File: src/rtl/axil_master_port.sv
// AXI4-Lite master port: single-beat local write/read commands onto AW/W/B and AR/R.
// Define AXIL_TIMEOUT_EN to add a per-path response timeout with silent late-response drain.
module axil_master_port #(
  parameter int ADDR_W      = 11,
  parameter int DATA_W      = 32,
  parameter int STRB_W      = DATA_W/8,
  parameter int TIMEOUT_CYC = 256
) (
  input  logic              aCLK,
  input  logic              ARESETn,
  input  logic              wr_req,
  output logic              wr_ready,
  input  logic [ADDR_W-1:0] wr_addr,
  input  logic [DATA_W-1:0] wr_data,
  input  logic [STRB_W-1:0] wr_strb,
  output logic              wr_done,
  output logic [1:0]        wr_resp,
  input  logic              rd_req,
  output logic              rd_ready,
  input  logic [ADDR_W-1:0] rd_addr,
  output logic              rd_done,
  output logic [DATA_W-1:0] rd_data,
  output logic [1:0]        rd_resp,
  output logic [ADDR_W-1:0] AWADDR,
  output logic              AWVALID,
  input  logic              AWREADY,
  output logic [DATA_W-1:0] WDATA,
  output logic [STRB_W-1:0] WSTRB,
  output logic              WVALID,
  input  logic              WREADY,
  input  logic [1:0]        BRESP,
  input  logic              BVALID,
  output logic              BREADY,
  output logic [ADDR_W-1:0] ARADDR,
  output logic              ARVALID,
  input  logic              ARREADY,
  input  logic [DATA_W-1:0] RDATA,
  input  logic [1:0]        RRESP,
  input  logic              RVALID,
  output logic              RREADY
);

  if (DATA_W != 32 && DATA_W != 64) begin : g_bad_data_w
    $error("axil_master_port: DATA_W must be 32 or 64");
  end
  if (STRB_W != DATA_W/8) begin : g_bad_strb_w
    $error("axil_master_port: STRB_W must equal DATA_W/8");
  end
  if (TIMEOUT_CYC < 2) begin : g_bad_timeout
    $error("axil_master_port: TIMEOUT_CYC must be at least 2");
  end

  typedef enum logic [1:0] {W_IDLE, W_SEND, W_RESP} w_state_t;
  typedef enum logic [1:0] {R_IDLE, R_ADDR, R_DATA} r_state_t;

  w_state_t w_state, w_state_nxt;
  r_state_t r_state, r_state_nxt;

  logic              aw_ok, w_ok, aw_ok_nxt, w_ok_nxt;
  logic              awvalid_nxt, wvalid_nxt, bready_nxt, wr_ready_nxt, wr_done_nxt;
  logic [ADDR_W-1:0] awaddr_nxt;
  logic [DATA_W-1:0] wdata_nxt;
  logic [STRB_W-1:0] wstrb_nxt;
  logic [1:0]        wr_resp_nxt;

  logic              arvalid_nxt, rready_nxt, rd_ready_nxt, rd_done_nxt;
  logic [ADDR_W-1:0] araddr_nxt;
  logic [DATA_W-1:0] rd_data_nxt;
  logic [1:0]        rd_resp_nxt;

  logic              w_timeout, r_timeout;

`ifdef AXIL_TIMEOUT_EN
  localparam int TO_W = $clog2(TIMEOUT_CYC + 1);
  logic [TO_W-1:0] w_cnt, r_cnt;
  logic            w_drain, w_drain_nxt, r_drain, r_drain_nxt;

  // Counters only run while waiting for a response; address/data VALIDs are never timed out.
  always_ff @(posedge aCLK) begin
    if (!ARESETn) begin
      w_cnt   <= '0;
      r_cnt   <= '0;
      w_drain <= 1'b0;
      r_drain <= 1'b0;
    end else begin
      w_cnt   <= (w_state == W_RESP && !BVALID) ? w_cnt + TO_W'(1) : '0;
      r_cnt   <= (r_state == R_DATA && !RVALID) ? r_cnt + TO_W'(1) : '0;
      w_drain <= w_drain_nxt;
      r_drain <= r_drain_nxt;
    end
  end

  assign w_timeout = (w_state == W_RESP) && !BVALID && (w_cnt == TO_W'(TIMEOUT_CYC - 1));
  assign r_timeout = (r_state == R_DATA) && !RVALID && (r_cnt == TO_W'(TIMEOUT_CYC - 1));
`else
  assign w_timeout = 1'b0;
  assign r_timeout = 1'b0;
`endif

  // AW and W complete independently; each flag remembers its own handshake.
  assign aw_ok_nxt = (w_state == W_SEND) && (aw_ok || (AWVALID && AWREADY));
  assign w_ok_nxt  = (w_state == W_SEND) && (w_ok  || (WVALID  && WREADY));

  always_ff @(posedge aCLK) begin
    if (!ARESETn) begin
      w_state  <= W_IDLE;
      aw_ok    <= 1'b0;
      w_ok     <= 1'b0;
      AWADDR   <= '0;
      AWVALID  <= 1'b0;
      WDATA    <= '0;
      WSTRB    <= '0;
      WVALID   <= 1'b0;
      BREADY   <= 1'b0;
      wr_ready <= 1'b1;
      wr_done  <= 1'b0;
      wr_resp  <= 2'b00;
      r_state  <= R_IDLE;
      ARADDR   <= '0;
      ARVALID  <= 1'b0;
      RREADY   <= 1'b0;
      rd_ready <= 1'b1;
      rd_done  <= 1'b0;
      rd_data  <= '0;
      rd_resp  <= 2'b00;
    end else begin
      w_state  <= w_state_nxt;
      aw_ok    <= aw_ok_nxt;
      w_ok     <= w_ok_nxt;
      AWADDR   <= awaddr_nxt;
      AWVALID  <= awvalid_nxt;
      WDATA    <= wdata_nxt;
      WSTRB    <= wstrb_nxt;
      WVALID   <= wvalid_nxt;
      BREADY   <= bready_nxt;
      wr_ready <= wr_ready_nxt;
      wr_done  <= wr_done_nxt;
      wr_resp  <= wr_resp_nxt;
      r_state  <= r_state_nxt;
      ARADDR   <= araddr_nxt;
      ARVALID  <= arvalid_nxt;
      RREADY   <= rready_nxt;
      rd_ready <= rd_ready_nxt;
      rd_done  <= rd_done_nxt;
      rd_data  <= rd_data_nxt;
      rd_resp  <= rd_resp_nxt;
    end
  end

  always_comb begin
    w_state_nxt = w_state;
    case (w_state)
      W_IDLE:  if (wr_req && wr_ready) w_state_nxt = W_SEND;
      W_SEND:  if (aw_ok_nxt && w_ok_nxt) w_state_nxt = W_RESP;
      W_RESP:  if (BVALID || w_timeout) w_state_nxt = W_IDLE;
      default: w_state_nxt = W_IDLE;
    endcase
  end

  // Output values are computed one cycle ahead so every port comes straight from a flop.
  always_comb begin
    awaddr_nxt   = AWADDR;
    wdata_nxt    = WDATA;
    wstrb_nxt    = WSTRB;
    awvalid_nxt  = 1'b0;
    wvalid_nxt   = 1'b0;
    bready_nxt   = 1'b0;
    wr_ready_nxt = 1'b0;
    wr_done_nxt  = 1'b0;
    wr_resp_nxt  = wr_resp;
`ifdef AXIL_TIMEOUT_EN
    w_drain_nxt  = w_drain;
`endif
    case (w_state)
      W_IDLE: begin
        wr_ready_nxt = 1'b1;
`ifdef AXIL_TIMEOUT_EN
        if (w_drain) begin
          wr_ready_nxt = 1'b0;
          bready_nxt   = 1'b1;
          if (BVALID) begin
            w_drain_nxt  = 1'b0;
            bready_nxt   = 1'b0;
            wr_ready_nxt = 1'b1;
          end
        end
`endif
        if (wr_req && wr_ready) begin
          awaddr_nxt   = wr_addr;
          wdata_nxt    = wr_data;
          wstrb_nxt    = wr_strb;
          awvalid_nxt  = 1'b1;
          wvalid_nxt   = 1'b1;
          wr_ready_nxt = 1'b0;
        end
      end
      W_SEND: begin
        awvalid_nxt = AWVALID && !AWREADY;
        wvalid_nxt  = WVALID && !WREADY;
        bready_nxt  = aw_ok_nxt && w_ok_nxt;
      end
      W_RESP: begin
        bready_nxt = 1'b1;
        if (BVALID) begin
          bready_nxt   = 1'b0;
          wr_done_nxt  = 1'b1;
          wr_resp_nxt  = BRESP;
          wr_ready_nxt = 1'b1;
        end else if (w_timeout) begin
          wr_done_nxt = 1'b1;
          wr_resp_nxt = 2'b11;
`ifdef AXIL_TIMEOUT_EN
          w_drain_nxt = 1'b1;
`endif
        end
      end
      default: ;
    endcase
  end

  always_comb begin
    r_state_nxt = r_state;
    case (r_state)
      R_IDLE:  if (rd_req && rd_ready) r_state_nxt = R_ADDR;
      R_ADDR:  if (ARREADY) r_state_nxt = R_DATA;
      R_DATA:  if (RVALID || r_timeout) r_state_nxt = R_IDLE;
      default: r_state_nxt = R_IDLE;
    endcase
  end

  always_comb begin
    araddr_nxt   = ARADDR;
    arvalid_nxt  = 1'b0;
    rready_nxt   = 1'b0;
    rd_ready_nxt = 1'b0;
    rd_done_nxt  = 1'b0;
    rd_data_nxt  = rd_data;
    rd_resp_nxt  = rd_resp;
`ifdef AXIL_TIMEOUT_EN
    r_drain_nxt  = r_drain;
`endif
    case (r_state)
      R_IDLE: begin
        rd_ready_nxt = 1'b1;
`ifdef AXIL_TIMEOUT_EN
        if (r_drain) begin
          rd_ready_nxt = 1'b0;
          rready_nxt   = 1'b1;
          if (RVALID) begin
            r_drain_nxt  = 1'b0;
            rready_nxt   = 1'b0;
            rd_ready_nxt = 1'b1;
          end
        end
`endif
        if (rd_req && rd_ready) begin
          araddr_nxt   = rd_addr;
          arvalid_nxt  = 1'b1;
          rd_ready_nxt = 1'b0;
        end
      end
      R_ADDR: begin
        arvalid_nxt = !ARREADY;
        rready_nxt  = ARREADY;
      end
      R_DATA: begin
        rready_nxt = 1'b1;
        if (RVALID) begin
          rready_nxt   = 1'b0;
          rd_done_nxt  = 1'b1;
          rd_data_nxt  = RDATA;
          rd_resp_nxt  = RRESP;
          rd_ready_nxt = 1'b1;
        end else if (r_timeout) begin
          rd_done_nxt = 1'b1;
          rd_resp_nxt = 2'b11;
          rd_data_nxt = '0;
`ifdef AXIL_TIMEOUT_EN
          r_drain_nxt = 1'b1;
`endif
        end
      end
      default: ;
    endcase
  end

endmodule

File: config.mk
export PLATFORM = ihp-sg13g2
export DESIGN_NAME = axil_master_port
export DESIGN_NICKNAME = d
export VERILOG_FILES = /design/src/rtl/axil_master_port.sv
export SDC_FILE = /design/constraint.sdc
export NUM_CORES = 1
export LEC_CHECK = 0
export BUFFER_PORTS_ARGS = -buffer_cell sg13g2_buf_2
export CORE_MARGIN = 22
export CORE_UTILIZATION = 25
export CTS_BUF_LIST = sg13g2_buf_8
export DETAILED_ROUTE_END_ITERATION = 6
export GPL_ROUTABILITY_DRIVEN = 0
export PLACE_DENSITY = 0.57
export SLEW_MARGIN = 20
export SYNTH_ARGS = -nofsm -noshare
export SYNTH_HDL_FRONTEND = slang
export SYNTH_SLANG_ARGS = --single-unit
File: constraint.sdc
create_clock -name aCLK -period 1.88 [get_ports aCLK]
set_input_delay 0.282 -clock aCLK [delete_from_list [all_inputs] [get_ports aCLK]]
set_output_delay 0.282 -clock aCLK [all_outputs]
set_load 0.05 [all_outputs]
==> flow_summary.yaml, run 1 <==
outcome:
  outcome: "finished with violations"
  violations: "max-fanout violations"
setup_path:
  end_kind: "flip-flop"
  r2r_end: "rd_data[29]"
  cp_cell_sequence: "nand3b_1, buf_1, buf_4, buf_1, mux2_1, and2_1"
  startpoint_type: "flip-flop"
  worst-setup-path-type: "flip-flop to flip-flop"
  rr_startpoint: "r_state[0]"
  crit_slowest_cell: "dfrbpq_1"
  crit_fanout: 7
  reg2reg_slack_ns: 0.64
  crit_top_cell: "buf_1"
  critical_path_arrival_ns: 1.36
  critical_path_required_ns: 2.00
  rr_worst_depth: 6
  slowest_delay_ns: 0.24
pwr:
  power_frac_comb: 0.123
  ir_drop_uv: 3210
  swShare: 0.203
  clkPwrFrac: 0.239
  internal_power_w: 0.00414
  leakage_nw: 1480
  p_switching_w: 0.00106
  powerDensity_nw_per_um2: 439
  power_frac_seq: 0.637
die:
  die_y_um: 232
  io_pins: 206
  tap_cells: 0
  die_w_um: 232
  start_util: 0.254
  dieArea_um2: 53700
  coreArea_um2: 34800
  rows: 49
synthesis:
  ys_seq_area_frac: 0.606
  ys_types: 24
  syn_area_um2: 8820
  synthCells: 444
  yosys_most_used_dff: "dfrbpq_1"
  yosys_warnings: 1
  yosys-top-cells-count: "109 x dfrbpq_1, 68 x a21oi_1, 61 x o21ai_1, 59 x nand3_1, 38 x and2_1"
  synth_seq_cells: 109
  yosysTopAreaCell: "dfrbpq_1"
  synth.most_common_cell: "dfrbpq_1"
  ys_top_cells_by_area: "dfrbpq_1 61%, a21oi_1 7.0%, mux2_1 6.4%"
  avgSynthCellArea_um2: 19.9
  synth_top_area_frac: 0.606
sta:
  fin_crit_ns: 1.24
  setup_viol_count_final: 0
  hold_viol: 0
  whs_ns: 0.217
  final.setup_skew_ns: 0.00539
  period_share: 0.662
  totalNegativeSetupSlack_ns: 0
  fanout_violations: 1
  rsz0062_at_grt: "no"
  slew_viol_final: 0
  max-slew-margin-rel: 0.907
  tightest_slew_ns: 0.234
  setup_ws_ns: 0.636
  fmax_mhz: 804
finish:
  layout-drive-gt1-share: 0.289
  multiInputGateArea_um2: 2970
  fillerInstances: 2327
  fin_area_um2: 11900
  instances_no_fill: 798
  areaGrowthSynthToFinish_pct: 34.4
  antenna_cells: 0
  nets: 900
  seqCellArea_um2: 5340
min_path:
  hold_path_depth: 3
  whs_endpoint: "AWADDR[6]"
  hold_class: "primary input to flip-flop"
  min_from: "wr_addr[6]"
place:
  dp_slack_ns: 0.571
  dpl.hpwl_mm: 19.0
  dp_cells: 778
  port_buffers: 205
  postPlaceCellArea_um2: 11400
drt:
  antenna_left: 0
  first_pass_iters: 4
  finalWirelength_mm: 22.9
  drt_iter0_markers: 149
  vias: 4124
  post_drt_wl_per_cell_um: 28.7
  routed_via_density: 5.17
  drc_errors: 0
global_routing:
  antenna_found_initial: 0
  grt_usage: 0.0573
  overflow: 0
  grt_first_pass_wirelength_mm: 34.2
  grt_pass1_vias: 4512
  grt_max_degree: 17
clock_network:
  clock-sinks: 109
  htree_levels: 4
  cts_resized: 0
  cts_buffer_depth: 2
  clk_latency_ns: 0.23
  clk_pin_slew_ns: 0.04
  cts_tree: "built"
  cts_made_buffers: 17
  ctsHoldBuffers: 0
  cts-root-buf: "buf_8"
  postCtsSetupRepairBufs: 0
run:
  drv_cap: 0
## stage by stage
step	total power, W	util
final	0.00520	0.341
after global routing	0.00541	0.341
after CTS	0.00526	0.341
after detailed placement	0.00399	0.329
after global placement	0.00399	0.329
after floorplan	0.00375	-
## power by group through the flow
stage	combinational (W)	sequential, W	clock (W)
finish	0.000641	0.00332	0.00125
global route	0.000702	0.00332	0.00138
CTS	0.000645	0.00332	0.00130
detailed placement	0.000643	0.00335	0
global placement	0.000644	0.00335	0
floorplan	0.000241	0.00351	0
## cells by family (layout without fill, tap and decap cells)
logic type	count (synthesis)	count (layout)	share of synthesized area
buffers and inverters	44	290	0.0566
DFF	109	109	0.606
AOI/OAI and AO/OA	131	131	0.135
other	1	109	0.000823
muxes	36	36	0.0751
and+or+nand+nor	123	123	0.127
## worst max-delay path by stage
stage / endpoint / cells past startpoint / from / slack [ns]
final: rd_data[29] / 6 / r_state[0] / 0.64
after global routing: WDATA[23] / 5 / w_state[0] / 0.55
after CTS: rd_data[29] / 6 / r_state[0] / 0.63
after detailed placement: rd_data[29] / 7 / RVALID / 0.57
after global placement: rd_data[26] / 7 / RVALID / 0.58
after floorplan: WDATA[10] / 6 / wr_ready / 0.88
## worst max-delay path, delay by kind of cell (launching register included)
family,cells,cell delay (ns)
buffers and inverters,3,0.52
muxes,1,0.20
DFF,1,0.24
and+or+nand+nor,2,0.18
## per-layer routing
| metal | track usage | up-vias | routed length (µm) | share of wire |
|---|---|---|---|---|
| Metal1 | - | 2240 | - | - |
| Metal2 | 0.151 | 1857 | 13400 | 0.58 |
| Metal3 | 0.0853 | 27 | 9400 | 0.41 |
| Metal4 | 0 | 0 | 121 | 0.0053 |
| Metal5 | 0 | - | 0 | 0 |
## registers in the layout, indices dropped and copies added, names as in the netlist
| signal | count |
|---|---|
| ARADDR | 11 |
| ARVALID | 1 |
| AWADDR | 11 |
| AWVALID | 1 |
| BREADY | 1 |
| RREADY | 1 |
| WDATA | 32 |
| WSTRB | 4 |
| WVALID | 1 |
| aw_ok | 1 |
| r_state | 2 |
| rd_data | 32 |
| rd_done | 1 |
| rd_ready | 1 |
| rd_resp | 2 |
| w_ok | 1 |
| w_state | 2 |
| wr_done | 1 |
| wr_ready | 1 |
| wr_resp | 2 |
## final cells by class
class | count | share of cell area
clock buffers | 17 | 0.0338
multi-input cells | 290 | 0.251
repair buffers | 267 | 0.196
tie cells | 109 | 0.0667
clock inverters | 3 | 0.00138
flip-flops and latches | 109 | 0.450
inverters | 3 | 0.00138
## cell usage in the layout (no fill, tap or decap), drive strengths merged, types with 6 or more instances in the layout
master and n:
tiehi 109, o21ai 61, dfrbpq 109, nor2 12, nand3 59, a21oi 68
mux2 36, and2 38, inv 6, buf 284
(Power assumes the default switching activity.)
==> run 2: changes to the inputs <==
--- a/config.mk
+++ b/config.mk
@@ -11,7 +11,7 @@
 export CTS_BUF_LIST = sg13g2_buf_8
 export DETAILED_ROUTE_END_ITERATION = 6
 export GPL_ROUTABILITY_DRIVEN = 0
-export PLACE_DENSITY = 0.57
+export PLACE_DENSITY = 0.59
 export SLEW_MARGIN = 20
 export SYNTH_ARGS = -nofsm -noshare
 export SYNTH_HDL_FRONTEND = slang
==> constraint.sdc (replaced) <==
create_clock -name aCLK -period 1 [get_ports aCLK]
set_input_delay 0.15 -clock aCLK [delete_from_list [all_inputs] [get_ports aCLK]]
set_output_delay 0.15 -clock aCLK [all_outputs]
set_load 0.05 [all_outputs]
==> run 2 against run 1 <==
Routed wire length grew 0.71%. Maximum frequency rose by 33%. Clock skew grew 0.0013 ns. Critical path depth fell by 1. Highest routed layer unchanged. Setup slack worse by 0.57 ns. The flow still finishes with violations (max-fanout violations). Cell area grew 2.7%. Cell count increased by 1.5%.
==> flow_summary.yaml, run 2 (same netlist as run 1, synthesis figures left out) <==
clock_network:
  cts-root-buf: "buf_8"
  cts_tree: "built"
  cts_buffer_depth: 2
  cts_made_buffers: 17
  clk_latency_ns: 0.24
  ctsHoldBuffers: 0
  postCtsSetupRepairBufs: 0
  htree_levels: 4
  clock-sinks: 109
  clk_pin_slew_ns: 0.03
global_routing:
  grt_max_degree: 17
  grt_first_pass_wirelength_mm: 34.3
  overflow: 0
  grt_usage: 0.0579
  grt_pass1_vias: 4545
  antenna_found_initial: 0
sta:
  fanout_violations: 1
  slew_viol_final: 0
  fin_crit_ns: 0.937
  period_share: 0.937
  rsz0062_at_grt: "yes"
  whs_ns: 0.0814
  tightest_slew_ns: 0.216
  final.setup_skew_ns: 0.00665
  max-slew-margin-rel: 0.914
  setup_viol_count_final: 0
  hold_viol: 0
  fmax_mhz: 1070
  totalNegativeSetupSlack_ns: 0
drt:
  first_pass_iters: 4
  post_drt_wl_per_cell_um: 28.5
  routed_via_density: 5.19
  vias: 4204
  finalWirelength_mm: 23.1
  antenna_left: 0
  drt_iter0_markers: 217
  drc_errors: 0
die:
  start_util: 0.254
  coreArea_um2: 34800
  io_pins: 206
  dieArea_um2: 53700
  rows: 49
  die_w_um: 232
  tap_cells: 0
  die_y_um: 232
setup_path:
  worst-setup-path-type: "flip-flop to flip-flop"
  critical_path_required_ns: 1.11
  critical_path_arrival_ns: 1.04
  crit_fanout: 8
  end_kind: "flip-flop"
  startpoint_type: "flip-flop"
place:
  dpl.hpwl_mm: 19.2
  port_buffers: 205
pwr:
  leakage_nw: 1470
  ir_drop_uv: 9970
  powerDensity_nw_per_um2: 813
run:
  drv_cap: 0
finish:
  antenna_cells: 0
  layout.cells.most_common: "buf_2"
  layout-drive-gt1-share: 0.331
  nets: 912
  final_cell_mix: "222 x buf_2, 109 x tiehi, 107 x dfrbpq_1"
  reg_top3: "WDATA: 32 flops, rd_data: 32 flops"
  areaGrowthSynthToFinish_pct: 38.1
outcome:
  outcome: "finished with violations"
  violations: "max-fanout violations"
min_path:
  hold_class: "primary input to flip-flop"
==> run 2: cell types whose count changed in the layout (fill, tap and decap cells not counted) <==
cell,before,now
buf_1,60,39
buf_2,206,222
buf_4,1,10
buf_8,17,25
dfrbpq_1,109,107
dfrbpq_2,0,2
nor2_1,11,10
nor2_2,1,2
or2_1,2,1
or2_2,1,2
==> run 2: per-layer routing <==
layer | wire, µm | global-route usage | vias up
Metal5 | 0 | 0 | -
Metal4 | 325 | 0 | 0
Metal3 | 9530 | 0.0865 | 39
Metal2 | 13300 | 0.153 | 1904
Metal1 | - | - | 2261
==> run 2: worst paths after layout <==
kind / from / endpoint / slack, ns / cells after the start
worst min-delay path: wr_data[10] / WDATA[10] / 0.08 / 3
worst max-delay path: wr_ready / WDATA[5] / 0.06 / 5
worst min register to register: WDATA[1] / WDATA[1] / 0.30 / 2
worst max register to register: wr_ready / WDATA[5] / 0.06 / 5
==> run 2: layout make-up <==
cell class / count / area, µm²
Clock buffer: 17 / 401
Clock inverter: 3 / 16.3
Fill cell: 2252 / 22600
Inverter: 3 / 16.3
Multi-Input combinational cell: 290 / 2980
Sequential cell: 109 / 5340
Tie cell: 109 / 791
Timing Repair Buffer: 279 / 2630
==> run 2: power breakdown <==
group / internal (W) / total [W] / switching, W
Sequential: 0.00616 / 0.00623 / 0.0000717
Combinational: 0.000479 / 0.00132 / 0.000840
Clock: 0.00125 / 0.00235 / 0.00109
==> run 2: through the flow <==
| stage | setup slack, ns | area [µm²] | instances | total power (W) | utilization |
|---|---|---|---|---|---|
| finish | 0.0629 | 12200 | 810 | 0.00989 | 0.350 |
| CTS | 0.0200 | 12200 | 810 | 0.00999 | 0.350 |
| floorplan | 0.00183 | 9600 | 552 | 0.00705 | - |
| global route | -0.00832 | 12200 | 810 | 0.0103 | 0.350 |
| detailed placement | 0.0268 | 11700 | 790 | 0.00761 | 0.338 |
| global placement | 0.0457 | 11700 | 790 | 0.00761 | 0.338 |
==> run 2: what timing repair did <==
action / CTS / global route
endpoints found under the setup margin: 0 / 62
resized for setup: 0 / 8
endpoints found under the hold margin: 0 / 0
==> run 2: critical path, cell delays in order (launching register included) <==
cell	delay [ns]
dfrbpq_1	0.23
and2_1	0.16
buf_8	0.11
buf_2	0.12
nand3_1	0.10
a21oi_1	0.09
==> run 3: changes to the inputs <==
--- a/config.mk
+++ b/config.mk
@@ -6,11 +6,13 @@
 export NUM_CORES = 1
 export LEC_CHECK = 0
 export BUFFER_PORTS_ARGS = -buffer_cell sg13g2_buf_2
+export CAP_MARGIN = 0
 export CORE_MARGIN = 22
 export CORE_UTILIZATION = 25
 export CTS_BUF_LIST = sg13g2_buf_8
 export DETAILED_ROUTE_END_ITERATION = 6
 export GPL_ROUTABILITY_DRIVEN = 0
+export GPL_TIMING_DRIVEN = 0
 export PLACE_DENSITY = 0.59
 export SLEW_MARGIN = 20
 export SYNTH_ARGS = -nofsm -noshare
==> run 3 against run 2 <==
The run still ends with max-fanout violations unresolved. Non-clock buffer count increased by 17. Sequential power about the same. Flip-flop and latch count unchanged. Sequential share of layout area is 1.8 points lower. Via count increased by 2.4%.
==> flow_summary.yaml, run 3 (same netlist as run 1, synthesis figures left out) <==
outcome:
  outcome: "finished with violations"
  violations: "max-fanout violations"
clock_network:
  cts_tree: "built"
  clk_pin_slew_ns: 0.03
  cts-root-buf: "buf_8"
  clock-sinks: 109
  cts_made_buffers: 17
  cts_buffer_depth: 2
  clk_latency_ns: 0.24
  ctsHoldBuffers: 0
  htree_levels: 4
setup_path:
  critical_path_required_ns: 1.11
  crit_path_start: "wr_ready"
  worst-setup-path-type: "flip-flop to flip-flop"
  rr_worst_depth: 7
  critical_path_arrival_ns: 1.08
  crit_fanout: 8
  rr_startpoint: "wr_ready"
  startpoint_type: "flip-flop"
  end_kind: "flip-flop"
global_routing:
  grt_pass1_vias: 4547
  overflow: 0
  grt_first_pass_wirelength_mm: 35.4
  antenna_found_initial: 0
  grt_usage: 0.0607
  grt_max_degree: 17
sta:
  totalNegativeSetupSlack_ns: 0
  fanout_violations: 1
  period_share: 0.972
  whs_ns: 0.0835
  setup_viol_count_final: 0
  max-slew-margin-rel: 0.922
  hold_viol: 0
  tightest_slew_ns: 0.197
  fin_crit_ns: 0.972
  final.setup_skew_ns: 0.00608
  fmax_mhz: 1030
  slew_viol_final: 0
pwr:
  clkPwrFrac: 0.231
  powerDensity_nw_per_um2: 791
  power_frac_comb: 0.149
  p_switching_w: 0.00204
  ir_drop_uv: 9180
  leakage_nw: 1440
  internal_power_w: 0.00802
  swShare: 0.202
  power_frac_seq: 0.619
drt:
  routed_via_density: 5.20
  finalWirelength_mm: 24.8
  first_pass_iters: 4
  post_drt_wl_per_cell_um: 30.0
  drc_errors: 0
  antenna_left: 0
  drt_iter0_markers: 183
  vias: 4304
finish:
  areaGrowthSynthToFinish_pct: 44.3
  final_cell_mix: "220 x buf_2, 109 x tiehi, 104 x dfrbpq_1"
  nets: 929
  layout.cells.most_common: "buf_2"
  layout-drive-gt1-share: 0.348
  fillerInstances: 2280
  seqCellArea_um2: 5350
  reg_top3: "WDATA: 32 flops, rd_data: 32 flops"
  multiInputGateArea_um2: 2980
  antenna_cells: 0
min_path:
  hold_class: "primary input to flip-flop"
  hold_path_depth: 3
  min_from: "rd_addr[10]"
die:
  die_y_um: 232
  coreArea_um2: 34800
  rows: 49
  die_w_um: 232
  io_pins: 206
  dieArea_um2: 53700
  start_util: 0.254
  tap_cells: 0
place:
  port_buffers: 204
  dpl.hpwl_mm: 20.3
run:
  drv_cap: 0
run 3: cell count changes in the layout (fill, tap and decap cells not counted), sizes merged:
| cell | delta |
|---|---|
| buf | +17 |
run 3: path summary, 6_finish.rpt:
path                              endpoint  slack (ns)
worst min-delay path            ARADDR[10]        0.08
worst max-delay path             WDATA[11]        0.03
worst max register to register   WDATA[11]        0.03
worst min register to register    WSTRB[3]        0.31
run 3: repair_timing:
action                                  CTS  global route
resized for setup                        51            38
pin swaps                                 5            11
setup buffers                             9             5
endpoints found under the setup margin   80            68
endpoints found under the hold margin     0             0
gates cloned                              0             0
run 3: metrics by stage:
stage	std cells	setup slack (ns)	cell area, µm²	util	power [W]
final	827	0.0279	12700	0.366	0.0101
after global routing	827	-0.0252	12700	0.366	0.0104
after CTS	822	0.000730	12400	0.357	0.0101
after detailed placement	794	-0.424	11700	0.337	0.00758
after global placement	756	-0.0874	11500	0.329	0.00752
after floorplan	552	0.00183	9600	-	0.00705
run 3: critical path, stage by stage (launching register included):
cell and delay, ns:
dfrbpq_2 0.20, nand2_1 0.09, buf_2 0.10, buf_8 0.09, buf_2 0.10, buf_8 0.09, o21ai_1 0.10, a21oi_1 0.08
run 3: layer usage:
layer   global-route usage  wire length [µm]
Metal5                   0                 0
Metal4             0.00163               383
Metal3              0.0951             10500
Metal2               0.153             13900
run 3: final cells by class:
type	count	area share
Clock inverter	3	0.00128
Sequential cell	109	0.420
Timing Repair Buffer	256	0.205
Tie cell	109	0.0622
Multi-Input combinational cell	290	0.234
Inverter	3	0.00128
Buffer	40	0.0446
Clock buffer	17	0.0315
run 3: power by group through the flow:
| stage | Combinational [W] | Sequential [W] | Clock (W) |
|---|---|---|---|
| floorplan | 0.000454 | 0.00660 | 0 |
| global placement | 0.00123 | 0.00629 | 0 |
| detailed placement | 0.00129 | 0.00629 | 0 |
| CTS | 0.00140 | 0.00623 | 0.00243 |
| global route | 0.00162 | 0.00624 | 0.00258 |
| finish | 0.00150 | 0.00623 | 0.00233 |
